===== src/rtl/hyperbus_pkg.sv =====
// Shared HyperBus types: PHY transfer descriptor, splitter state and request attributes.
package hyperbus_pkg;

  localparam int unsigned HyperBurstWidth = 16;

  typedef struct packed {
    logic [31:0]                address;
    logic [HyperBurstWidth-1:0] burst;
    logic                       write;
    logic                       address_space;
    logic                       burst_type;
  } hyper_tf_t;

  typedef enum logic {
    SplitIdle = 1'b0,
    SplitEmit = 1'b1
  } split_state_e;

  typedef struct packed {
    logic write;
    logic address_space;
    logic burst_type;
  } split_req_t;

  localparam hyper_tf_t HyperTfReset = '{
    address:       '0,
    burst:         '0,
    write:         1'b0,
    address_space: 1'b0,
    burst_type:    1'b1
  };

endpackage


===== src/rtl/hyperbus_tf_splitter.sv =====
// Splits a word-length request into PHY transfers bounded by max burst and chip end.
// Optional HYPERBUS_SPLIT_ERR_EN: flag and abort chunks beyond the last chip.
module hyperbus_tf_splitter
  import hyperbus_pkg::*;
#(
  parameter int unsigned NumChips      = 2,
  parameter int unsigned ChipAddrWidth = 23,
  parameter int unsigned BurstWidth    = 16
) (
  input  logic                  clk_i,
  input  logic                  rst_ni,
  input  logic [BurstWidth-1:0] cfg_max_burst_i,
  input  logic                  req_valid_i,
  output logic                  req_ready_o,
  input  logic [31:0]           req_addr_i,
  input  logic [BurstWidth-1:0] req_len_i,
  input  logic                  req_write_i,
  input  logic                  req_addr_space_i,
  input  logic                  req_burst_type_i,
  output logic                  trans_valid_o,
  input  logic                  trans_ready_i,
  output hyper_tf_t             trans_o,
  output logic [NumChips-1:0]   trans_cs_o,
  output logic                  trans_last_o,
  output logic                  err_o
);

  localparam int unsigned ChipIdxW = (NumChips > 1) ? $clog2(NumChips) : 1;
  localparam logic [32:0] ChipSize = 33'd1 << ChipAddrWidth;
  localparam logic [32:0] ChipMask = ChipSize - 33'd1;
  localparam logic [ChipIdxW-1:0] ChipIdxMask = ChipIdxW'(NumChips - 1);

  split_state_e          state_q;
  split_req_t            attr_q;
  logic [32:0]           addr_q;
  logic [BurstWidth-1:0] rem_q;
  logic [BurstWidth-1:0] burst_q;
  logic                  valid_q;
  logic                  last_q;
  logic [NumChips-1:0]   cs_q;
  hyper_tf_t             trans_q;

  split_req_t            src_attr;
  logic [32:0]           src_addr;
  logic [BurstWidth-1:0] src_rem;
  logic [32:0]           words_end;
  logic [32:0]           lim;
  logic [BurstWidth-1:0] burst_c;
  logic [ChipIdxW-1:0]   chip_idx;
  logic [NumChips-1:0]   cs_c;
  logic                  last_c;
  logic                  load_c;
  logic                  range_err_c;

  // The chunk source is the fresh request in Idle, or the post-handshake remainder in Emit.
  always_comb begin
    src_attr  = attr_q;
    src_addr  = addr_q + (33'(burst_q) << 1);
    src_rem   = rem_q - burst_q;
    load_c    = 1'b0;
    if (state_q == SplitIdle) begin
      src_attr = '{write: req_write_i, address_space: req_addr_space_i,
                   burst_type: req_burst_type_i};
      src_addr = {1'b0, req_addr_i & ~32'h1};
      src_rem  = req_len_i;
      load_c   = req_valid_i && (req_len_i != '0);
    end else begin
      load_c   = trans_ready_i && !last_q;
    end

    words_end = (ChipSize - (src_addr & ChipMask)) >> 1;
    lim       = 33'(src_rem);
    if ((cfg_max_burst_i != '0) && (33'(cfg_max_burst_i) < lim)) lim = 33'(cfg_max_burst_i);
    if (words_end < lim) lim = words_end;
    burst_c   = lim[BurstWidth-1:0];
    last_c    = (burst_c == src_rem);

    chip_idx  = src_addr[ChipAddrWidth +: ChipIdxW] & ChipIdxMask;
    cs_c      = NumChips'(1) << chip_idx;
  end

`ifdef HYPERBUS_SPLIT_ERR_EN
  logic err_q;

  assign range_err_c = (src_addr >> ChipAddrWidth) >= 33'(NumChips);

  always_ff @(posedge clk_i or negedge rst_ni) begin
    if (!rst_ni) err_q <= 1'b0;
    else         err_q <= load_c && range_err_c;
  end

  assign err_o = err_q;
`else
  assign range_err_c = 1'b0;
  assign err_o       = 1'b0;
`endif

  always_ff @(posedge clk_i or negedge rst_ni) begin
    if (!rst_ni) begin
      state_q <= SplitIdle;
      attr_q  <= '0;
      addr_q  <= '0;
      rem_q   <= '0;
      burst_q <= '0;
      valid_q <= 1'b0;
      last_q  <= 1'b0;
      cs_q    <= '0;
      trans_q <= HyperTfReset;
    end else begin
      if (state_q == SplitIdle && req_valid_i) attr_q <= src_attr;
      if (load_c) begin
        if (range_err_c) begin
          state_q <= SplitIdle;
          valid_q <= 1'b0;
          last_q  <= 1'b0;
        end else begin
          state_q               <= SplitEmit;
          valid_q               <= 1'b1;
          addr_q                <= src_addr;
          rem_q                 <= src_rem;
          burst_q               <= burst_c;
          last_q                <= last_c;
          cs_q                  <= cs_c;
          trans_q.address       <= 32'(src_addr >> 1);
          trans_q.burst         <= HyperBurstWidth'(burst_c);
          trans_q.write         <= src_attr.write;
          trans_q.address_space <= src_attr.address_space;
          trans_q.burst_type    <= src_attr.burst_type;
        end
      end else if (state_q == SplitEmit && trans_ready_i) begin
        state_q <= SplitIdle;
        valid_q <= 1'b0;
        last_q  <= 1'b0;
      end
    end
  end

  assign req_ready_o   = (state_q == SplitIdle);
  assign trans_valid_o = valid_q;
  assign trans_o       = trans_q;
  assign trans_cs_o    = cs_q;
  assign trans_last_o  = last_q;

endmodule


===== config.mk =====
export PLATFORM = ihp-sg13g2
export DESIGN_NAME = hyperbus_tf_splitter
export DESIGN_NICKNAME = d
export VERILOG_FILES = /design/src/rtl/hyperbus_pkg.sv /design/src/rtl/hyperbus_tf_splitter.sv
export SDC_FILE = /design/constraint.sdc
export NUM_CORES = 1
export LEC_CHECK = 0
export BUFFER_PORTS_ARGS = -buffer_cell sg13g2_buf_2
export CAP_MARGIN = 20
export CORE_MARGIN = 17
export CORE_UTILIZATION = 37
export DETAILED_ROUTE_END_ITERATION = 7
export PLACE_DENSITY_LB_ADDON = 0.3
export SYNTH_ARGS = -nofsm -noshare
export SYNTH_HDL_FRONTEND = slang
export SYNTH_SLANG_ARGS = --single-unit

===== constraint.sdc =====
create_clock -name clk_i -period 4.8 [get_ports clk_i]
set_input_delay 0.96 -clock clk_i [delete_from_list [all_inputs] [get_ports clk_i]]
set_output_delay 0.96 -clock clk_i [all_outputs]
set_load 0.01 [all_outputs]

==> flow_summary.toml, run 1 <==
[status]
status = "complete, but fails checks"
violations = "max-fanout violations"

[clock_tree]
cts_root_buffer = "buf_8"
cts_tree = "built"
clk_latency_ns = 0.30
cts.clk_slew.worst_paths_ns = 0.03
cts_resized = 0
ctsHoldBuffers = 0
cts_setup_buffers = 0
clockBufferDepth = 2
cts.sinks = 74
cts_buffers = 17
h-tree-depth = 4

[die]
dieHeight_um = 232.0
die_area_mm2 = 0.05380
die_w_um = 232.0
start_util_pct = 38.12
row_count = 51
coreArea_mm2 = 0.03803
tap_cells = 0
io_pins = 128

[critical_path]
worstSetupPathType = "flip-flop to flip-flop"
cp_max_fo = 8
reg2reg_depth = 21
cp-end-kind = "flip-flop"
cp_data_required_time_ns = 4.98
start_kind = "flip-flop"
crit_arrival_ns = 4.46

[timing]
fanout_violations = 1
period_minus_slack_ns = 4.274
clock_skew_ns = 0.007235
worst_pin_slew_ns = 0.4416
rsz0062_at_grt = "no"
timing.fmax_mhz = 234.0
final-setup-viol-count = 0
fin_setup_tns_ns = 0
fin_crit_sh_pct = 89.05
drv_slew = 0
max-slew-margin-rel_pct = 82.39
hold_viol = 0

[yosys]
syn-cell-area_mm2 = 0.01450
synth-seq-area-share_pct = 25.00
synth_top_area_cell = "dfrbpq_1"
avgSynthCellArea_um2 = 12.05
yosysMostFrequentCell = "nand2_1"
synth_common_cells = "nand2_1 (118), nor2_1 (116), buf_1 (110)"
ys_warn_count = 1
synthesis.nets = 1274
ys.flop_type = "dfrbpq_1"
netlist_top_cells_area = "dfrbpq_1 (25%), o21ai_1 (6.7%), a21oi_1 (6.6%), nand2_1 (5.9%), nor2_1 (5.8%)"
ys_ff_latch = 74
synth_cell_type_count = 35
synth_cells = 1203
yosysTopAreaCellShare_pct = 25.00

[routing]
drc = 0
finalWirelength_um = 37180
dr_total_vias = 8500
wl_metal2_um = 19220
first_iter_violations = 516
first_pass_iters = 5
wl_per_cell_um = 28.45
wl_metal3_um = 16970
vias_per_cell = 6.503
antenna_left = 0
dr_wl_metal4_um = 982

[global_routing]
first_global_vias = 8313
grt_max_degree = 17
overflow = 0
antenna_found_initial = 0
grt_use_total_pct = 9.026
grt_first_pass_wirelength_um = 56690

[layout]
multi_input_area_mm2 = 0.009433
fin_area_mm2 = 0.01597
nFillCells = 2493
synthToLayoutAreaGrowth_pct = 10.14
finalNetCount = 1374
diodes = 0
area.sequential_mm2 = 0.003625
utilization_pct = 41.99
drive_gt1_share_pct = 11.40
stdcell_count = 1307

[place]
dp_hpwl_um = 30620
dp_cells = 1283
place_area_mm2 = 0.01517
port_buffers = 125
gp_congestion = 0.5054

[min_path]
hold_path.class = "flip-flop to flip-flop"
worstHoldPathCells = 2

[job]
maxCapViolCount = 0
==> final timing paths <==
kind | from | to | slack (ns)
worst max-delay path | trans_o[3] | trans_o[11] | 0.53
worst min-delay path | attr_q[0] | attr_q[0] | 0.29
worst max register to register | trans_o[3] | trans_o[11] | 0.53
worst min register to register | attr_q[0] | attr_q[0] | 0.29
max in group asynchronous | rst_ni | attr_q[1] | 2.97
min in group asynchronous | rst_ni | trans_o[3] | 0.87
==> sequential cells by signal, summed over array words and instances, names as in the netlist <==
register       count
addr_q            33
trans_o           19
rem_q             16
attr_q             3
trans_cs_o         1
trans_last_o       1
trans_valid_o      1
==> cell type report <==
class / instances / share of cell area (%)
sequential: 74 / 22.70
timing repair buffer: 212 / 11.10
clock buffer: 17 / 4.693
tie: 1 / 0.04545
clock inverter: 6 / 0.2045
multi-input combinational: 933 / 59.07
inverter: 64 / 2.182
==> placed cells by master, fill, tap and decap left out, drive strengths merged, types with 10 or more instances in the layout <==
cell,synthesis,final
and3,12,12
nand3,35,35
or2,26,26
nand4,18,18
buf,131,229
a21oi,106,106
and4,12,12
nand2,119,119
xnor2,44,44
xor2,31,31
mux2,35,35
inv,64,70
nor4,28,28
dfrbpq,74,74
nand3b,10,10
nor2,117,117
or3,13,13
a221oi,37,37
o21ai,107,107
nor2b,32,32
a22oi,25,25
nor3,39,39
a21o,19,19
nand2b,26,26
and2,35,35
==> routing by layer <==
layer   vias up  track usage (%)  part of all wire [%]
Metal1     4387                -                     -
Metal2     3920            22.40                    52
Metal3      193            14.52                    46
Metal4        0          0.03227                   2.6
Metal5        -                0                     0
==> through the flow <==
stage / hold WS (ns) / worst slack [ns]
after CTS: 0.2856 / 0.3850
after global placement: 0.2744 / 0.2482
after detailed placement: 0.2793 / 0.1187
after global routing: 0.2959 / 0.1158
after floorplan: 0.2625 / 0.9072
final: 0.2905 / 0.5258
==> cell families (layout without fill, tap and decap cells) <==
group / Yosys count / count (layout) / synth area share (%)
muxes: 35 / 35 / 4.393
xor gates and xnor gates: 75 / 75 / 7.509
other: 1 / 1 / 0.05006
buffers and inverters: 195 / 299 / 9.887
AOI/OAI and AO/OA: 294 / 294 / 20.57
DFF: 74 / 74 / 25.00
and+or+nand+nor: 529 / 529 / 32.59
==> worst max-delay path, cell delays in order, from the launching register on <==
cell and delay, ns:
dfrbpq_1 0.23, nor2b_1 0.19, a221oi_1 0.18, a221oi_1 0.41, nor2b_1 0.15, nor4_2 0.24
nor4_1 0.11, nor4_1 0.29, nor2b_1 0.08, a221oi_1 0.25, or3_1 0.17, a21o_1 0.23
buf_1 0.20, mux2_1 0.21, xor2_1 0.10, or4_1 0.23, o21ai_1 0.11, buf_4 0.14
buf_1 0.11, buf_1 0.21, mux2_1 0.21, mux2_1 0.11
Power of run 1 is left out: the tool's default activity adds up to more than one toggle a clock period on the data nets, which glitch-free logic cannot reach.
==> run 2: changes to the inputs <==
--- a/config.mk
+++ b/config.mk
@@ -5,12 +5,14 @@
 export SDC_FILE = /design/constraint.sdc
 export NUM_CORES = 1
 export LEC_CHECK = 0
+export ABC_CLOCK_PERIOD_IN_PS = 4800
 export BUFFER_PORTS_ARGS = -buffer_cell sg13g2_buf_2
 export CAP_MARGIN = 20
 export CORE_MARGIN = 17
 export CORE_UTILIZATION = 37
 export DETAILED_ROUTE_END_ITERATION = 7
 export PLACE_DENSITY_LB_ADDON = 0.3
+export REMOVE_ABC_BUFFERS = 1
 export SYNTH_ARGS = -nofsm -noshare
 export SYNTH_HDL_FRONTEND = slang
 export SYNTH_SLANG_ARGS = --single-unit
==> run 2 against run 1 <==
  * The run still ends with max-fanout violations unresolved
  * Worst hold slack got worse by 0.0028 ns
  * Non-clock buffer count down 2
  * Register-to-register slack worse by 0.05 ns
  * Flip-flop and latch count unchanged
  * Count of clock-buffer cells in the layout unchanged
  * Die area is the same
  * Utilization about the same
  * Setup slack worse by 0.048 ns
  * Design area down 0.11%
  * Clock skew is 0.0069 ns higher
==> flow_summary.toml, run 2 (same netlist as run 1, synthesis figures left out) <==
[layout]
diodes = 0
synthToLayoutAreaGrowth_pct = 10.01
max_flop_register = "addr_q"
final_common_cell = "buf_2"
drive_gt1_share_pct = 11.49
finalNetCount = 1372
largest_register_ff_count = 33
most-common-layout-cells = "buf_2 (127), nand2_1 (118), nor2_1 (116)"

[die]
dieHeight_um = 232.0
row_count = 51
coreArea_mm2 = 0.03803
io_pins = 128
tap_cells = 0
die_area_mm2 = 0.05380
die_w_um = 232.0
start_util_pct = 38.12

[routing]
wl_per_cell_um = 27.89
wl_metal2_um = 18500
first_pass_iters = 5
drc = 0
vias_per_cell = 6.480
finalWirelength_um = 36390
antenna_left = 0
dr_total_vias = 8457
dr_wl_metal4_um = 1376
wl_metal3_um = 16520
first_iter_violations = 567

[critical_path]
start_kind = "flip-flop"
cp_slowest_cell = "nor4_2"
cp_common_cell = "o21ai_1"
cp_data_required_time_ns = 4.96
cp_max_fo = 7
max_stage_delay_ns = 0.33
worstSetupPathType = "flip-flop to flip-flop"
cp-end-kind = "flip-flop"
path_buf_inv = 2
critical_path.top_delay_family = "simple AND/OR/NAND/NOR gates"
crit_arrival_ns = 4.48
cp_cell_sequence = "buf_1 -> nand2_2 -> a221oi_1 -> and3_1 -> o21ai_1 -> and4_1 -> a221oi_1 -> nand4_1 -> nor4_2 -> nand3_1 -> nand2b_1 -> xor2_1 -> xor2_1 -> nand3b_1 -> or4_1 -> o21ai_1 -> buf_2 -> nand2_1 -> o21ai_1 -> nand4_1 -> o21ai_1"

[timing]
drv_slew = 0
clock_skew_ns = 0.01413
max-slew-margin-rel_pct = 82.21
hold_viol = 0
worst_pin_slew_ns = 0.4460
finalWorstSetupSlack_ns = 0.4781
final-setup-viol-count = 0
fanout_violations = 1
rsz0062_at_grt = "no"
period_minus_slack_ns = 4.322
fin_setup_tns_ns = 0
timing.fmax_mhz = 231.4
fin_crit_sh_pct = 90.04

[global_routing]
first_global_vias = 8193
grt_use_total_pct = 8.806
grt_first_pass_wirelength_um = 55910
overflow = 0
antenna_found_initial = 0
grt_max_degree = 17

[clock_tree]
cts_buffers = 17
cts_setup_buffers = 0
cts.clk_slew.worst_paths_ns = 0.03
clk_latency_ns = 0.30
clockBufferDepth = 2
cts_root_buffer = "buf_8"
cts_tree = "built"
ctsHoldBuffers = 0
cts_resized = 0
cts.sinks = 74
h-tree-depth = 4

[place]
pre_cts_slack_ns = 0.2109
gp_congestion = 0.4997
port_buffers = 125
dp_hpwl_um = 30150

[min_path]
hold_path.class = "flip-flop to flip-flop"

[job]
maxCapViolCount = 0

[status]
violations = "max-fanout violations"
status = "complete, but fails checks"
==> run 2: changes by cell type in the layout (fill, tap and decap cells not counted) <==
cell / change
buf_1: -3
buf_4: -1
buf_2: +2
==> run 2: area by class of cell <==
type / count / area (um2)
clock inverters: 6 / 32.66
repair buffers: 210 / 1755
tie cells: 1 / 7.258
flip-flops and latches: 74 / 3625
fillers: 2466 / 22080
clock buffers: 17 / 749.3
inverters: 64 / 348.4
multi-input cells: 933 / 9433
==> run 2: final timing paths <==
| path | start | endpoint | slack, ns | depth (start not counted) |
|---|---|---|---|---|
| worst min-delay path | attr_q[0] | attr_q[0] | 0.29 | 2 |
| worst max-delay path | trans_o[3] | trans_last_o | 0.48 | 21 |
| min in group asynchronous | rst_ni | rem_q[0] | 0.89 | 1 |
| worst min register to register | attr_q[0] | attr_q[0] | 0.29 | 2 |
| max in group asynchronous | rst_ni | addr_q[20] | 3.08 | 4 |
| worst max register to register | trans_o[3] | trans_last_o | 0.48 | 21 |
==> run 2: through the flow <==
stage               instance area (um2)  instances  hold WS (ns)  utilization, %
detailed placement                15170       1282        0.2821           39.88
floorplan                         13410       1072        0.2625               -
CTS                               15950       1305        0.2908           41.94
global route                      15950       1305        0.3176           41.94
global placement                  15170       1282        0.2772           39.88
finish                            15950       1305        0.2877           41.94
==> run 2: routing by layer <==
layer   GRT usage (%)  share of wire, %
Metal3          14.21                45
Metal2          21.76                51
Metal5              0                 0
Metal4        0.05647               3.8
==> run 2: tightest hold or removal path: cells and delay by family (launching register included) <==
family,cells,cell delay (ns)
AO/OA/AOI/OAI,1,0.04
flip-flops,1,0.17
AND/OR/NAND/NOR,1,0.04
Power of run 2 is left out for the same reason.
